`src/rtl/mult_div_unit.sv`:
```
// Iterative signed/unsigned multiply/divide unit with HI/LO result registers.
// Multiply is shift-add on magnitudes, divide is restoring shift-subtract on
// magnitudes; signs are re-applied in a single FIX cycle before HI/LO update.
module mult_div_unit #(
  parameter int WIDTH          = 32,
  parameter int BITS_PER_CYCLE = 1
) (
  input  logic             i_clock,
  input  logic             i_reset,
  input  logic             i_start,
  input  logic [1:0]       i_op,
  input  logic [WIDTH-1:0] i_a,
  input  logic [WIDTH-1:0] i_b,
  input  logic             i_cancel,
  output logic             o_busy,
  output logic             o_done,
  output logic             o_div_zero,
  output logic [WIDTH-1:0] o_hi,
  output logic [WIDTH-1:0] o_lo
);

  localparam int N  = WIDTH / BITS_PER_CYCLE;
  localparam int CW = $clog2(N + 1);

  localparam logic [CW-1:0]      CNT_ONE  = {{(CW-1){1'b0}}, 1'b1};
  localparam logic [CW-1:0]      CNT_LAST = CW'(N - 1);
  localparam logic [WIDTH-1:0]   ONE_W    = {{(WIDTH-1){1'b0}}, 1'b1};
  localparam logic [2*WIDTH-1:0] ONE_2W   = {{(2*WIDTH-1){1'b0}}, 1'b1};
  localparam logic [WIDTH-1:0]   ZERO_W   = {WIDTH{1'b0}};

  typedef enum logic [1:0] {
    ST_IDLE = 2'd0,
    ST_RUN  = 2'd1,
    ST_FIX  = 2'd2
  } state_t;

  // Two's complement negation helpers.
  function automatic logic [WIDTH-1:0] f_neg_w(input logic [WIDTH-1:0] x);
    f_neg_w = ~x + ONE_W;
  endfunction

  function automatic logic [2*WIDTH-1:0] f_neg_2w(input logic [2*WIDTH-1:0] x);
    f_neg_2w = ~x + ONE_2W;
  endfunction

  // Control / datapath state
  state_t             r_state;
  logic [CW-1:0]      r_cnt;
  logic               r_is_div;
  logic               r_neg_res;   // product or quotient must be negated
  logic               r_neg_rem;   // remainder must be negated (dividend sign)
  logic [WIDTH-1:0]   r_opb;       // |b|: multiplicand or divisor
  logic [2*WIDTH-1:0] r_acc;       // MULT {partial, multiplier}; DIV {remainder, quotient}
  logic               r_busy;
  logic               r_done;
  logic               r_div_zero;
  logic [WIDTH-1:0]   r_hi;
  logic [WIDTH-1:0]   r_lo;

  // Combinational nets
  state_t             w_state_nxt;
  logic               w_load;
  logic               w_step;
  logic               w_commit;
  logic               w_dz_hit;
  logic               w_signed_op;
  logic               w_a_neg;
  logic               w_b_neg;
  logic [WIDTH-1:0]   w_a_mag;
  logic [WIDTH-1:0]   w_b_mag;
  logic               w_div_zero_req;
  logic               w_cnt_last;
  logic [2*WIDTH-1:0] w_acc_step;
  logic [WIDTH:0]     w_rem_sh;
  logic [WIDTH:0]     w_diff;
  logic [WIDTH:0]     w_sum;
  logic [2*WIDTH-1:0] w_prod;
  logic [WIDTH-1:0]   w_quot;
  logic [WIDTH-1:0]   w_rem;
  logic [WIDTH-1:0]   w_res_hi;
  logic [WIDTH-1:0]   w_res_lo;

  // Operand decode: magnitudes and sign flags of the incoming operands.
  always_comb begin
    w_signed_op    = ~i_op[0];
    w_a_neg        = w_signed_op & i_a[WIDTH-1];
    w_b_neg        = w_signed_op & i_b[WIDTH-1];
    w_a_mag        = w_a_neg ? f_neg_w(i_a) : i_a;
    w_b_mag        = w_b_neg ? f_neg_w(i_b) : i_b;
    w_div_zero_req = i_op[1] & (i_b == ZERO_W);
    w_cnt_last     = (r_cnt == CNT_LAST);
  end

  // One clock worth of iteration: BITS_PER_CYCLE shift-add or shift-subtract steps.
  always_comb begin
    w_acc_step = r_acc;
    w_rem_sh   = {(WIDTH+1){1'b0}};
    w_diff     = {(WIDTH+1){1'b0}};
    w_sum      = {(WIDTH+1){1'b0}};
    for (int k = 0; k < BITS_PER_CYCLE; k++) begin
      if (r_is_div) begin
        // Remainder shifted left by one needs WIDTH+1 bits before the trial subtract.
        w_rem_sh = w_acc_step[2*WIDTH-1:WIDTH-1];
        w_diff   = w_rem_sh - {1'b0, r_opb};
        if (!w_diff[WIDTH]) begin
          w_acc_step = {w_diff[WIDTH-1:0], w_acc_step[WIDTH-2:0], 1'b1};
        end else begin
          w_acc_step = {w_rem_sh[WIDTH-1:0], w_acc_step[WIDTH-2:0], 1'b0};
        end
      end else begin
        w_sum      = {1'b0, w_acc_step[2*WIDTH-1:WIDTH]} +
                     (w_acc_step[0] ? {1'b0, r_opb} : {(WIDTH+1){1'b0}});
        w_acc_step = {w_sum, w_acc_step[WIDTH-1:1]};
      end
    end
  end

  // Sign correction of the finished magnitudes into HI/LO form.
  always_comb begin
    w_prod = r_neg_res ? f_neg_2w(r_acc) : r_acc;
    w_quot = r_neg_res ? f_neg_w(r_acc[WIDTH-1:0]) : r_acc[WIDTH-1:0];
    w_rem  = r_neg_rem ? f_neg_w(r_acc[2*WIDTH-1:WIDTH]) : r_acc[2*WIDTH-1:WIDTH];
    if (r_is_div) begin
      w_res_hi = w_rem;
      w_res_lo = w_quot;
    end else begin
      w_res_hi = w_prod[2*WIDTH-1:WIDTH];
      w_res_lo = w_prod[WIDTH-1:0];
    end
  end

  // Next-state and control strobes for the IDLE/RUN/FIX sequencer.
  always_comb begin
    w_state_nxt = r_state;
    w_load      = 1'b0;
    w_step      = 1'b0;
    w_commit    = 1'b0;
    w_dz_hit    = 1'b0;
    case (r_state)
      ST_IDLE: begin
        if (i_start) begin
          if (w_div_zero_req) begin
            w_dz_hit    = 1'b1;
            w_state_nxt = ST_IDLE;
          end else begin
            w_load      = 1'b1;
            w_state_nxt = ST_RUN;
          end
        end else begin
          w_state_nxt = ST_IDLE;
        end
      end
      ST_RUN: begin
        if (i_cancel) begin
          w_state_nxt = ST_IDLE;
        end else begin
          w_step = 1'b1;
          if (w_cnt_last) begin
            w_state_nxt = ST_FIX;
          end else begin
            w_state_nxt = ST_RUN;
          end
        end
      end
      ST_FIX: begin
        if (i_cancel) begin
          w_state_nxt = ST_IDLE;
        end else begin
          w_commit    = 1'b1;
          w_state_nxt = ST_IDLE;
        end
      end
      default: begin
        w_state_nxt = ST_IDLE;
      end
    endcase
  end

  // Sequencer state register.
  always_ff @(posedge i_clock or negedge i_reset) begin
    if (!i_reset) begin
      r_state <= ST_IDLE;
    end else begin
      r_state <= w_state_nxt;
    end
  end

  // Operand capture and iteration datapath.
  always_ff @(posedge i_clock or negedge i_reset) begin
    if (!i_reset) begin
      r_cnt     <= {CW{1'b0}};
      r_is_div  <= 1'b0;
      r_neg_res <= 1'b0;
      r_neg_rem <= 1'b0;
      r_opb     <= ZERO_W;
      r_acc     <= {(2*WIDTH){1'b0}};
    end else if (w_load) begin
      // Both ops iterate over |a| in the low half with |b| as the other operand.
      r_cnt     <= {CW{1'b0}};
      r_is_div  <= i_op[1];
      r_neg_res <= w_a_neg ^ w_b_neg;
      r_neg_rem <= w_a_neg;
      r_opb     <= w_b_mag;
      r_acc     <= {ZERO_W, w_a_mag};
    end else if (w_step) begin
      r_cnt <= r_cnt + CNT_ONE;
      r_acc <= w_acc_step;
    end
  end

  // Registered handshake outputs and HI/LO result registers.
  always_ff @(posedge i_clock or negedge i_reset) begin
    if (!i_reset) begin
      r_busy     <= 1'b0;
      r_done     <= 1'b0;
      r_div_zero <= 1'b0;
      r_hi       <= ZERO_W;
      r_lo       <= ZERO_W;
    end else begin
      r_busy     <= (w_state_nxt == ST_RUN) || (w_state_nxt == ST_FIX);
      r_done     <= w_commit | w_dz_hit;
      r_div_zero <= w_dz_hit;
      if (w_commit) begin
        r_hi <= w_res_hi;
        r_lo <= w_res_lo;
      end
    end
  end

  assign o_busy     = r_busy;
  assign o_done     = r_done;
  assign o_div_zero = r_div_zero;
  assign o_hi       = r_hi;
  assign o_lo       = r_lo;

endmodule

```
`config.mk`:
```
export PLATFORM = asap7
export DESIGN_NAME = mult_div_unit
export DESIGN_NICKNAME = d
export VERILOG_FILES = /design/src/rtl/mult_div_unit.sv
export SDC_FILE = /design/constraint.sdc
export NUM_CORES = 1
export LEC_CHECK = 0
export ABC_AREA = 1
export ABC_CLOCK_PERIOD_IN_PS = 660
export BUFFER_PORTS_ARGS = -buffer_cell BUFx2_ASAP7_75t_R
export CAP_MARGIN = 20
export CELL_PAD_IN_SITES_DETAIL_PLACEMENT = 1
export CELL_PAD_IN_SITES_GLOBAL_PLACEMENT = 2
export CORE_ASPECT_RATIO = 0.9
export CORE_MARGIN = 1.2
export CORE_UTILIZATION = 43
export CORNER = BC
export CTS_CLUSTER_SIZE = 8
export DETAILED_ROUTE_END_ITERATION = 8
export PLACE_DENSITY_LB_ADDON = 0.25
export SYNTH_ARGS = -nofsm -noshare
export SYNTH_HDL_FRONTEND = slang
export SYNTH_SLANG_ARGS = --single-unit
```
`constraint.sdc`:
```
# times in ps, capacitances in fF
create_clock -name i_clock -period 660 [get_ports i_clock]
set_input_delay 198 -clock i_clock [delete_from_list [all_inputs] [get_ports i_clock]]
set_output_delay 198 -clock i_clock [all_outputs]
set_load 0.5 [all_outputs]
```
# Word level (Yosys, flattened, before mapping)
# Index checks and enable logic that the tools add are counted.
totals:
  regBits: 174
classes:
  n_eq_ne: 5
  muxes: 28
  bitwise_logic: 11
  n_reduce_logical: 4
  n_addsub: 8
ops:
  columns: ["cell", "count"]
  rows:
  - ["$mux 64", 5]
  - ["$mux 32", 7]
  - ["$add 32x1->32 const B", 4]
  - ["$not 32->32", 4]
  - ["$add 64x1->64 const B", 1]
  - ["$not 64->64", 1]
  - ["$add 32x32->33", 1]
  - ["$sub 33x32->33", 1]
  - ["$logic_not 32->1", 1]
  - ["$mux 6", 2]
  - ["$mux 1", 10]
  - ["$add 6x1->6 const B", 1]
  - ["$eq 6x5->1 const B", 1]
  - ["$mux 2", 3]
  - ["$eq 2x1->1 const B", 2]
  - ["$eq 2x2->1 const B", 2]
  - ["$pmux 2 s2", 1]
  - ["$and 1x1->1", 3]
  - ["$logic_not 2->1", 1]
  - ["$reduce_bool 2->1", 1]
  - ["$logic_or 1x1->1", 1]
  - ["$not 1->1", 1]
  - ["$or 1x1->1", 1]
  - ["$xor 1x1->1", 1]

# Longest topological paths before layout
# Gate-level depths: netlist (run 1).
depth:
  depth_word: 7
  mapped_depth: 16
  ltp_nobuf: 16

# Worst setup path before layout (run 1)
# OpenSTA, ideal clock, no wires.
synth_timing:
  kind: "input-to-reg"
  from: "in i_b[3]"
  to: "reg r_acc[53]"
  n_path_buf: 1
  t_required_ps: 644.6
  stages: 10
  path_slack_ps: 234.7
  arrival_ps: 409.9
  cell_sequence: "OR4x1 -> NOR2x1 -> NAND2x1 -> OR5x1 -> OAI21x1 -> NAND2x2 -> INVx2 -> BUFx2 -> NAND2x1 -> OAI21x1"
synth_between:
  elab_chain_len: 6
  elab_cells_between_ends: 7
  classes_between: "mux (4); bitwise (1); reduce/logical (2)"
synth_rtl:
  columns: ["item", "line", "text"]
  rows:
  - ["from (decl)", "13", "input logic [WIDTH-1:0] i_b,"]
  - ["$logic_not 32->1 *", "90", "w_div_zero_req = i_op[1] & (i_b == ZERO_W);"]
  - ["$and 1x1->1 *", "90", null]
  - ["$mux 1 *", "142", "if (w_div_zero_req) begin"]
  - ["$mux 1 *", "141", "if (i_start) begin"]
  - ["$mux 1 *", "139", "case (r_state)"]
  - ["$mux 64 / $reduce_bool 2->1 (equally long branches)", null, null]
  - ["to (signal assigned)", "196", "r_acc <= {(2*WIDTH){1'b0}};"]
  - ["to (signal assigned)", "204", "r_acc <= {ZERO_W, w_a_mag};"]
  - ["to (signal assigned)", "207", "r_acc <= w_acc_step;"]
  - ["to (decl)", "53", "logic [2*WIDTH-1:0] r_acc;"]
# Every way passes the cells marked *; elsewhere a longest branch is shown, timed or not.
# A chain may end at the register's enable or synchronous reset.

# Worst setup path in the final report (run 1)
layout_timing:
  from: "in i_b[3]"
  to: "reg r_acc[31]"
# The elaborated chain is that of the path after synthesis.

==> results of run 1 <==
-- cell families (layout without fill, tap and decap cells) --
kind of cell / Yosys count / count (layout)
AND/OR/NAND/NOR: 941 / 941
AO/OA/AOI/OAI: 708 / 708
buffers and inverters: 491 / 553
XOR/XNOR: 218 / 218
flip-flops: 174 / 174
adder cells (fa/ha/maj): 3 / 3
other: 1 / 174
-- registers in the layout, summed over array words and instances (netlist names) --
signal / flops
r_state: 2
o_hi: 32
o_div_zero: 1
r_neg_rem: 1
r_cnt: 6
o_done: 1
o_lo: 32
r_opb: 32
r_is_div: 1
o_busy: 1
r_neg_res: 1
r_acc: 64
-- Yosys cell counts, drive strengths merged --
cell         n  area (um2)
OR4         22        2.25
FA           2       0.408
TIEHI        1      0.0437
AOI21      205        23.9
NAND3       29        4.65
AOI22        4       0.583
AOI221       8        1.63
OR3          1      0.0875
OAI22       14        2.04
AND4        22        2.25
AND5         6       0.700
BUF        121        9.33
INV        370        16.3
OA211       10        1.17
OR5          4       0.467
AND2       112        9.80
AO22         1       0.131
AO21       213        18.6
XNOR2       34        5.45
NOR2       343        30.0
OA21        65        6.63
OR2          9       0.787
MAJ          1       0.131
XOR2       184        29.5
AND3        64        5.60
DFFASRHQN  174        66.0
AOI211       3       0.525
OAI21      185        21.6
NAND2      319        28.0
NOR3        10        1.60
-- critical path: stages --
cell,delay (ps)
BUFx2_ASAP7_75t_R,12
OR4x1_ASAP7_75t_R,43
NOR2x1_ASAP7_75t_R,18
NAND2x1_ASAP7_75t_R,14
OR5x1_ASAP7_75t_R,40
OAI21x1_ASAP7_75t_R,23
NAND2x2_ASAP7_75t_R,30
INVx2_ASAP7_75t_R,50
BUFx3_ASAP7_75t_R,43
NAND2x1_ASAP7_75t_R,14
NAND3x1_ASAP7_75t_R,12
-- path summary, 6_finish.rpt --
check                             to  slack (ps)  cells after the start  startpoint
max in group asynchronous  r_neg_rem         365                      2     i_reset
min                          o_hi[3]          40                      1     o_hi[3]
max reg2reg                r_acc[56]         247                     16    r_acc[0]
min in group asynchronous   o_lo[14]         142                      1     i_reset
max                        r_acc[31]         191                     11      i_b[3]
min reg2reg                  o_hi[3]          40                      1     o_hi[3]
-- area by class of cell --
class / instances / area (um2)
fillers: 4743 / 348
clock inverters: 14 / 3.31
multi-input cells: 1870 / 199
tie cells: 174 / 7.61
clock buffers: 18 / 5.54
repair buffers: 151 / 11.7
inverters: 370 / 16.3
well taps: 226 / 6.59
flip-flops and latches: 174 / 66.0
-- power by group --
group          switching, mW  internal, mW  total [mW]
logic                   1.52          1.13        2.65
registers              0.242         0.437       0.679
clock network          0.210         0.263       0.473
total                   1.97          1.83        3.80
-- metal layers --
layer  share of wire  wire length, um  up-vias
M3              0.43             3570     1322
M2              0.46             3740    13000
M4             0.095              781      118
M7                 0                0        -
M6                 0                0        0
M5             0.016              133        0
M1                 -                -     8372
-- placed cells by master, fill, tap and decap left out, drive strengths merged, types with 14 or more instances in the layout --
cell type / instances
INV: 376
NOR2: 343
NAND2: 319
AO21: 213
AOI21: 205
OAI21: 185
XOR2: 184
DFFASRHQN: 174
TIEHI: 174
BUF: 169
AND2: 112
OA21: 65
AND3: 64
XNOR2: 34
NAND3: 29
OR4: 22
AND4: 22
OAI22: 14
==> impl_metrics.sql, run 1 <==
INSERT INTO impl_metrics (metric_group, metric, value, unit) VALUES
('placed_design', 'preCtsSetupSlack', '138', 'ps'),
('final_layout', 'layout-drive-gt1-share', '0.220', ''),
('sta', 'worst_slew_pin_slew', '213', 'ps'),
('synth', 'post_synth_xor_area_fraction', '0.120', ''),
('synth', 'post_synth_instance_area', '290', 'um2'),
('clock_network', 'cts_htree_levels', '4', ''),
('critical_path', 'start_kind', 'primary input', ''),
('synth', 'syn-mean-instance-area', '0.114', 'um2'),
('sta', 'layout_worst_path_cycle_share', '0.711', ''),
('flow_run', 'timing.max_cap.violations', '0', ''),
('pwr', 'power_density', '12000', 'mW/mm2'),
('route', 'ant_nets', '0', ''),
('final_layout', 'final_util', '0.475', ''),
('clock_network', 'cts_tree', 'built', ''),
('final_layout', 'area_growth_from_synthesis_to_layout', '8.80', '%'),
('clock_network', 'tritoncts.num_buffers', '17', ''),
('placed_design', 'placed_cells_incl_taps', '2964', ''),
('clock_network', 'clk_pin_slew_worst_paths', '12', 'ps'),
('grt', 'first_pass_grt_wire_length', '12100', 'um'),
('sta', 'timing_max_transition_violations_final', '0', ''),
('synth', 'yosysWarningCount', '1', ''),
('die', 'start_util', '0.437', ''),
('clock_network', 'ctsRootBufferMaster', 'BUFx8_ASAP7_75t_R', ''),
('route', 'drt_pre_antenna_iters', '4', ''),
('sta', 'timing.fmax', '2130', 'MHz'),
('route', 'detailroute.via_count', '22800', ''),
('final_layout', 'n_antenna_cell', '0', ''),
('worst_hold_path', 'hp-class', 'reg2reg', ''),
('critical_path', 'cp_data_required_time', '703', 'ps'),
('route', 'dr.first_iter.drc_count', '410', ''),
('clock_network', 'ctsLongestPathBuffers', '2', ''),
('synth', 'postSynthRegisterBits', '174', ''),
('sta', 'layout_setup_ws', '191', 'ps'),
('final_layout', 'final_cells', '2997', ''),
('clock_network', 'clock-sinks', '174', ''),
('grt', 'groute.layer.m2.usage', '0.327', ''),
('route', 'via_per_inst', '7.61', ''),
('die', 'core_area', '664', 'um2'),
('die', 'dieArea', '805', 'um2'),
('clock_network', 'clock_network_latency_to_the_later_pin_of_the_worst_skew_pair', '68', 'ps'),
('sta', 'timing_hold_violations_final', '0', ''),
('route', 'drc_errors', '0', ''),
('critical_path', 'worst_path_maximum_fanout', '20', ''),
('grt', 'm3_usage', '0.217', ''),
('synth', 'sequential_area_share_after_synthesis', '0.227', ''),
('grt', 'globalRoute.totalOverflow', '0', ''),
('synth', 'synth_compound_gate_area_share', '0.265', ''),
('sta', 'final-setup-viol-count', '0', ''),
('final_layout', 'fin_area', '316', 'um2'),
('placed_design', 'detailed_place_hpwl', '6760', 'um'),
('clock_network', 'postCtsResizedCells', '0', ''),
('sta', 'grt_setup_unrepaired', 'no', ''),
('grt', 'first_global_vias', '20700', ''),
('die', 'die_x', '29.8', 'um'),
('pwr', 'max-vdd-ir-drop', '4560', 'uV'),
('grt', 'grt_start_max_net_pins', '111', ''),
('die', 'chipHeight', '27.0', 'um'),
('sta', 'fin_hold_ws', '40.3', 'ps'),
('status', 'run_status', 'finished, final reports clean', ''),
('placed_design', 'place.gp.congestion', '0.642', ''),
('final_layout', 'nets', '2830', ''),
('grt', 'grtUsageTotal', '0.121', ''),
('synth', 'synth_simple_gate_area_frac', '0.297', ''),
('critical_path', 'type_of_element_capturing_the_critical_path', 'flop', ''),
('sta', 'final.setup_skew', '10.2', 'ps'),
('clock_network', 'cts_post_setup_buffers_inserted', '0', ''),
('clock_network', 'postCtsHoldBufs', '0', ''),
('synth', 'largest_family_of_logic_cells_by_synthesized_area', 'simple AND/OR/NAND/NOR gates', ''),
('sta', 'slew-limit-headroom', '0.334', ''),
('critical_path', 'crit_type', 'in2reg', ''),
('placed_design', 'place_area', '307', 'um2'),
('sta', 'setup_total_negative_slack', '0', 'ps'),
('route', 'routedWlPerCell', '2.74', 'um'),
('pwr', 'power.total', '3.80', 'mW'),
('die', 'io-pin-count', '137', ''),
('synth', 'syn_inst', '2536', ''),
('die', 'rows', '90', ''),
('sta', 'timing.final.crit_period', '469', 'ps'),
('grt', 'grt_m4_usage', '0.0310', ''),
('synth', 'synth_fa_ha_area_frac', '0.00186', ''),
('route', 'wl', '8220', 'um'),
('pwr', 'p_leak', '190', 'nW'),
('placed_design', 'place.port_buffers', '136', ''),
('synth', 'yosysUniqueCellTypes', '35', ''),
('grt', 'grt.busiest_layer', 'M2', ''),
('critical_path', 'crit_arrival', '513', 'ps');
(Power assumes the default switching activity.)
==> inputs of run 2 (changes only) <==
ABC_AREA = 0   (was 1)
ABC_CLOCK_PERIOD_IN_PS = 409   (was 660)
CORE_UTILIZATION = 37   (was 43)
clock period = 409 ps   (was 660 ps; I/O delays follow)
==> impl_metrics.sql, run 2 <==
INSERT INTO impl_metrics (metric_group, metric, value, unit) VALUES
('grt', 'm3_usage', '0.200', ''),
('sta', 'grt_setup_unrepaired', 'no', ''),
('route', 'routedWlPerCell', '2.92', 'um'),
('route', 'via_per_inst', '7.91', ''),
('critical_path', 'crit_path_top_delay_cell', 'OR5x1_ASAP7_75t_R', ''),
('critical_path', 'cp_cell_instances', 'BUFx2 -> OR5x1 -> OR5x1 -> OR3x2 -> OR4x1 -> OR3x2 -> OR4x1 -> OR4x1 -> OAI21x1 -> BUFx3 -> OA211x2 -> AO21x1 -> AO21x1', ''),
('final_layout', 'flip_flop_count_of_the_largest_register_after_layout', '64', ''),
('critical_path', 'cpLargestDelayFamily', 'simple AND/OR/NAND/NOR gates', ''),
('synth', 'top_cells_by_area_in_the_synthesized_netlist', 'DFFASRHQNx1_ASAP7_75t_R (25%), XNOR2x2_ASAP7_75t_R (13%), AO21x1_ASAP7_75t_R (7.3%), OA21x2_ASAP7_75t_R (7.0%), AND2x2_ASAP7_75t_R (5.5%)', ''),
('synth', 'most_instantiated_library_cell_after_synthesis', 'AO21x1_ASAP7_75t_R', ''),
('synth', 'post_synth_instance_area', '263', 'um2'),
('die', 'core_area', '704', 'um2'),
('flow_run', 'timing.max_cap.violations', '0', ''),
('synth', 'synth_area_leader_cell', 'DFFASRHQNx1_ASAP7_75t_R', ''),
('synth', 'synth_compound_gate_area_share', '0.256', ''),
('synth', 'yosys_most_used_dff', 'DFFASRHQNx1_ASAP7_75t_R', ''),
('clock_network', 'clock-sinks', '174', ''),
('final_layout', 'layout.cells.most_common', 'AO21x1_ASAP7_75t_R', ''),
('grt', 'first_pass_grt_wire_length', '11600', 'um'),
('final_layout', 'nets', '2524', ''),
('synth', 'synthTopCellsByCount', 'AO21x1_ASAP7_75t_R (218), XNOR2x2_ASAP7_75t_R (217), OA21x2_ASAP7_75t_R (179), DFFASRHQNx1_ASAP7_75t_R (174)', ''),
('pwr', 'p_leak', '194', 'nW'),
('synth', 'post_synth_xor_area_fraction', '0.154', ''),
('placed_design', 'place.gp.congestion', '0.598', ''),
('sta', 'final.setup_skew', '9.38', 'ps'),
('placed_design', 'detailed_place_hpwl', '6370', 'um'),
('clock_network', 'postCtsHoldBufs', '0', ''),
('critical_path', 'critical_path.n_buffers_inverters', '2', ''),
('final_layout', 'area_growth_from_synthesis_to_layout', '14.3', '%'),
('critical_path', 'cp_data_required_time', '452', 'ps'),
('final_layout', 'final_util', '0.426', ''),
('synth', 'postSynthRegisterBits', '174', ''),
('critical_path', 'worst_path_maximum_fanout', '5', ''),
('route', 'drc_errors', '0', ''),
('synth', 'yosysUniqueCellTypes', '46', ''),
('sta', 'timing.fmax', '2510', 'MHz'),
('critical_path', 'critical-path-top-cell-by-count', 'OR4x1_ASAP7_75t_R', ''),
('synth', 'synth_simple_gate_area_frac', '0.238', ''),
('worst_hold_path', 'worst_hold_startpoint', 'o_hi[3]', ''),
('grt', 'grt_m4_usage', '0.0317', ''),
('clock_network', 'postCtsResizedCells', '0', ''),
('route', 'ant_nets', '0', ''),
('grt', 'grt.busiest_layer', 'M2', ''),
('sta', 'timing_max_transition_violations_final', '0', ''),
('clock_network', 'tritoncts.num_buffers', '17', ''),
('placed_design', 'placed_cells_incl_taps', '2666', ''),
('grt', 'groute.layer.m2.usage', '0.297', ''),
('sta', 'worst_slew_pin_slew', '212', 'ps'),
('sta', 'timing_hold_violations_final', '0', ''),
('sta', 'timing.final.crit_period', '399', 'ps'),
('route', 'wl', '7890', 'um'),
('synth', 'syn-mean-instance-area', '0.124', 'um2'),
('critical_path', 'start_kind', 'primary input', ''),
('critical_path', 'crit_type', 'in2reg', ''),
('critical_path', 'r2r-start', 'r_acc[0]', ''),
('clock_network', 'cts_post_setup_buffers_inserted', '0', ''),
('synth', 'sequential_area_share_after_synthesis', '0.251', ''),
('critical_path', 'crit_start', 'i_b[0]', ''),
('final_layout', 'layout.cells.most_common_list', 'AO21x1_ASAP7_75t_R (218), XNOR2x2_ASAP7_75t_R (217), OA21x2_ASAP7_75t_R (179)', ''),
('sta', 'fin_hold_ws', '48.0', 'ps'),
('synth', 'yosys.area.top_type_share', '0.251', ''),
('clock_network', 'clock_network_latency_to_the_later_pin_of_the_worst_skew_pair', '67', 'ps'),
('final_layout', 'largest-register', 'r_acc', ''),
('worst_hold_path', 'hp-class', 'reg2reg', ''),
('grt', 'grtUsageTotal', '0.111', ''),
('final_layout', 'final_cells', '2698', ''),
('sta', 'slew-limit-headroom', '0.338', ''),
('clock_network', 'ctsLongestPathBuffers', '2', ''),
('die', 'dieArea', '844', 'um2'),
('sta', 'final-setup-viol-count', '0', ''),
('final_layout', 'n_antenna_cell', '0', ''),
('die', 'start_util', '0.373', ''),
('critical_path', 'type_of_element_capturing_the_critical_path', 'flop', ''),
('grt', 'globalRoute.totalOverflow', '0', ''),
('sta', 'layout_worst_path_cycle_share', '0.976', ''),
('sta', 'setup_total_negative_slack', '0', 'ps'),
('clock_network', 'clk_pin_slew_worst_paths', '12', 'ps'),
('synth', 'synth_async_sr_flop_share', '1.00', ''),
('die', 'die_x', '30.5', 'um'),
('route', 'drt_pre_antenna_iters', '6', ''),
('grt', 'first_global_vias', '19400', ''),
('synth', 'syn_inst', '2116', ''),
('final_layout', 'layout-drive-gt1-share', '0.467', ''),
('route', 'dr.first_iter.drc_count', '453', ''),
('route', 'detailroute.via_count', '21300', ''),
('die', 'chipHeight', '27.7', 'um'),
('placed_design', 'place.port_buffers', '136', ''),
('synth', 'yosysWarningCount', '1', ''),
('pwr', 'power.total', '5.75', 'mW'),
('pwr', 'power_density', '19100', 'mW/mm2'),
('clock_network', 'cts_htree_levels', '4', ''),
('synth', 'largest_family_of_logic_cells_by_synthesized_area', 'compound AO/OA/AOI/OAI gates', ''),
('clock_network', 'ctsRootBufferMaster', 'BUFx8_ASAP7_75t_R', ''),
('pwr', 'max-vdd-ir-drop', '7040', 'uV'),
('critical_path', 'crit_arrival', '442', 'ps'),
('die', 'io-pin-count', '137', ''),
('critical_path', 'timing.critical_path.slowest_cell_delay', '35', 'ps'),
('synth', 'synth_fa_ha_area_frac', '0.0250', ''),
('clock_network', 'cts_tree', 'built', ''),
('grt', 'grt_start_max_net_pins', '63', ''),
('die', 'rows', '93', ''),
('status', 'run_status', 'finished, final reports clean', '');
## run 2: worst min-delay path, cell delays in order (launching register included)
cell                     delay, ps
DFFASRHQNx1_ASAP7_75t_R         38
INVx1_ASAP7_75t_R                7
AO21x1_ASAP7_75t_R              15
## run 2: final timing paths
| kind | to | slack (ps) | depth (start not counted) |
|---|---|---|---|
| worst max register to register | o_hi[31] | 14 | 11 |
| max in group asynchronous | r_acc[1] | 216 | 2 |
| min in group asynchronous | o_lo[11] | 67 | 1 |
| worst min-delay path | o_hi[3] | 48 | 2 |
| worst max-delay path | r_acc[13] | 10 | 13 |
| worst min register to register | o_hi[3] | 48 | 2 |
## run 2: kinds of logic (layout without fill, tap and decap cells)
group / after synthesis / count (layout)
AOI/OAI and AO/OA: 624 / 624
xor gates and xnor gates: 253 / 253
adders and majority gates: 49 / 49
buffers and inverters: 326 / 502
DFF: 174 / 174
other: 1 / 174
and+or+nand+nor: 689 / 689
## run 2: metal layers
metal  vias up  routed length, um
M4         110                751
M1        7807                  -
M3        1146               3400
M6           0                  0
M5           0                129
M2       12300               3610
M7           -                  0
## run 2: layout make-up
type	instances	area, um2
Clock buffer	18	5.38
Clock inverter	14	3.82
Fill cell	4629	404
Inverter	167	7.38
Multi-Input combinational cell	1615	177
Sequential cell	174	66.0
Tap cell	233	6.79
Tie cell	174	7.61
Timing Repair Buffer	303	25.7
## run 2: per-stage QoR
stage               cell area [um2]  setup slack (ps)
floorplan                       272             -60.0
global placement                291             -43.9
detailed placement              291             -47.4
CTS                             300              13.1
global route                    300              6.05
finish                          300              10.0
## run 2: power by group
part,internal [mW],total (mW),switching [mW]
Clock,0.417,0.768,0.352
Combinational,2.16,4.00,1.84
Sequential,0.705,0.976,0.271
==> inputs of run 3 (changes only) <==
ABC_CLOCK_PERIOD_IN_PS = 380   (was 409)
CORE_UTILIZATION = 41   (was 37)
GPL_ROUTABILITY_DRIVEN = 0   (was unset)
clock period = 380 ps   (was 409 ps; I/O delays follow)
==> impl_metrics.sql, run 3 (same netlist as run 2, synthesis figures left out) <==
INSERT INTO impl_metrics (metric_group, metric, value, unit) VALUES
('status', 'run_status', 'finished with violations', ''),
('status', 'violations', 'setup timing', ''),
('die', 'chipHeight', '26.4', 'um'),
('placed_design', 'place.port_buffers', '136', ''),
('sta', 'timing.fmax', '2590', 'MHz'),
('flow_run', 'timing.max_cap.violations', '0', ''),
('critical_path', 'worst_path_maximum_fanout', '21', ''),
('pwr', 'p_leak', '200', 'nW'),
('final_layout', 'seq_area', '66.0', 'um2'),
('final_layout', 'final_cells', '2739', ''),
('pwr', 'power_density', '20500', 'mW/mm2'),
('sta', 'layout_worst_path_cycle_share', '1.02', ''),
('final_layout', 'area_growth_from_synthesis_to_layout', '15.9', '%'),
('sta', 'layout_setup_ws', '-5.93', 'ps'),
('worst_hold_path', 'hp-class', 'reg2reg', ''),
('route', 'wl', '7880', 'um'),
('sta', 'timing_max_transition_violations_final', '0', ''),
('pwr', 'max-vdd-ir-drop', '8080', 'uV'),
('worst_hold_path', 'timing.hold.worst_path_depth', '2', ''),
('critical_path', 'crit_type', 'in2reg', ''),
('sta', 'timing_hold_violations_final', '0', ''),
('critical_path', 'worst_reg_to_reg_path_cell_count', '14', ''),
('clock_network', 'ctsLongestPathBuffers', '2', ''),
('sta', 'timing.final.crit_period', '386', 'ps'),
('critical_path', 'start_kind', 'primary input', ''),
('die', 'die_x', '29.1', 'um'),
('sta', 'fin_hold_ws', '48.0', 'ps'),
('grt', 'first_pass_grt_wire_length', '11600', 'um'),
('placed_design', 'detailed_place_hpwl', '6340', 'um'),
('final_layout', 'layout-drive-gt1-share', '0.480', ''),
('final_layout', 'multi_input_area', '177', 'um2'),
('final_layout', 'layout.cells.most_common_list', 'AO21x1_ASAP7_75t_R (218), XNOR2x2_ASAP7_75t_R (217), BUFx3_ASAP7_75t_R (197)', ''),
('die', 'dieArea', '768', 'um2'),
('route', 'detailroute.via_count', '21700', ''),
('final_layout', 'largest-register', 'r_acc', ''),
('critical_path', 'type_of_element_capturing_the_critical_path', 'flop', ''),
('clock_network', 'cts_tree', 'built', ''),
('die', 'rows', '88', ''),
('die', 'io-pin-count', '137', ''),
('route', 'routedWlPerCell', '2.88', 'um'),
('grt', 'globalRoute.totalOverflow', '0', ''),
('route', 'drc_errors', '0', ''),
('final_layout', 'layout.cells.most_common', 'AO21x1_ASAP7_75t_R', ''),
('clock_network', 'clk_pin_slew_worst_paths', '12', 'ps'),
('critical_path', 'cp_data_required_time', '430', 'ps'),
('sta', 'final-setup-viol-count', '25', ''),
('clock_network', 'clock-sinks', '174', ''),
('grt', 'first_global_vias', '19600', ''),
('die', 'start_util', '0.415', ''),
('placed_design', 'preCtsSetupSlack', '-71.4', 'ps'),
('grt', 'grt_start_max_net_pins', '70', ''),
('route', 'via_per_inst', '7.94', ''),
('clock_network', 'ctsRootBufferMaster', 'BUFx8_ASAP7_75t_R', ''),
('final_layout', 'flip_flop_count_of_the_largest_register_after_layout', '64', ''),
('pwr', 'seqPwrFrac', '0.162', ''),
('pwr', 'share_clk_of_total_power', '0.129', ''),
('clock_network', 'clock_network_latency_to_the_later_pin_of_the_worst_skew_pair', '71', 'ps'),
('critical_path', 'crit_arrival', '436', 'ps'),
('pwr', 'power.share.combinational', '0.710', ''),
('sta', 'grt_setup_unrepaired', 'yes', ''),
('route', 'dr.first_iter.drc_count', '634', ''),
('sta', 'slew-limit-headroom', '0.262', ''),
('final_layout', 'nets', '2577', ''),
('grt', 'grtUsageTotal', '0.120', ''),
('clock_network', 'tritoncts.num_buffers', '17', ''),
('sta', 'final.setup_skew', '14.6', 'ps'),
('pwr', 'switching_share', '0.424', ''),
('placed_design', 'placed_cells_incl_taps', '2699', ''),
('critical_path', 'ff2ff_setup_slack', '4', 'ps'),
('die', 'core_area', '633', 'um2'),
('sta', 'worst_slew_pin_slew', '236', 'ps'),
('pwr', 'cellInternalPower', '3.59', 'mW'),
('sta', 'setup_total_negative_slack', '-59.1', 'ps'),
('clock_network', 'cts_htree_levels', '4', ''),
('pwr', 'p_sw', '2.64', 'mW'),
('final_layout', 'n_antenna_cell', '0', ''),
('route', 'ant_nets', '0', ''),
('route', 'drt_pre_antenna_iters', '4', ''),
('final_layout', 'num-fill-cells', '4376', '');
## run 3: critical path, stage by stage
cell and delay, ps:
BUFx6f_ASAP7_75t_R 9, OR5x1_ASAP7_75t_R 37, OR5x1_ASAP7_75t_R 33, OR3x2_ASAP7_75t_R 26
OR4x1_ASAP7_75t_R 26, OR3x2_ASAP7_75t_R 27, OR4x1_ASAP7_75t_R 27, OR4x1_ASAP7_75t_R 33
OA21x2_ASAP7_75t_R 31, BUFx10_ASAP7_75t_R 27, NAND2x1_ASAP7_75t_R 16, OA21x2_ASAP7_75t_R 17
## run 3: worst paths after layout
path | start | endpoint
worst min-delay path | o_lo[11] | o_lo[11]
max in group asynchronous | i_reset | r_acc[11]
min in group asynchronous | i_reset | o_lo[9]
worst min register to register | o_lo[11] | o_lo[11]
worst max-delay path | i_b[0] | r_opb[11]
worst max register to register | r_acc[0] | r_acc[59]
## run 3: layer usage
metal  routed length, um  vias to the layer above  track usage
M1                     -                     7913            -
M2                  3460                    12500        0.317
M3                  3470                     1254        0.219
M4                   838                       95       0.0343
M5                   114                        0       0.0178
M6                     0                        0            0
M7                     0                        -            0
## run 3: final cells by class
class / instances / area share
tie cells: 174 / 0.0250
inverters: 167 / 0.0244
clock inverters: 14 / 0.0107
clock buffers: 18 / 0.0177
multi-input cells: 1615 / 0.583
repair buffers: 356 / 0.101
flip-flops and latches: 174 / 0.217
well taps: 221 / 0.0212
## run 3: repair_timing
action | CTS | global route
hold buffers | 0 | 0
gates resized for setup | 2 | 17
cloned | 0 | 1
pin swaps | 2 | 8
setup endpoints to repair | 31 | 64
setup buffers | 3 | 4
## run 3: through the flow
| stage | cell area [um2] | power (mW) | utilization |
|---|---|---|---|
| CTS | 304 | 6.19 | 0.480 |
| detailed placement | 295 | 5.38 | 0.466 |
| global route | 304 | 6.42 | 0.481 |
| floorplan | 272 | 4.65 | - |
| global placement | 295 | 5.35 | 0.466 |
| finish | 304 | 6.23 | 0.481 |
## run 3: power by group through the flow
| stage | clock network [mW] | logic, mW | registers (mW) |
|---|---|---|---|
| detailed placement | 0 | 4.36 | 1.01 |
| global placement | 0 | 4.34 | 1.01 |
| floorplan | 0 | 3.75 | 0.905 |
| finish | 0.801 | 4.42 | 1.01 |
| global route | 0.835 | 4.57 | 1.02 |
| CTS | 0.809 | 4.38 | 1.00 |
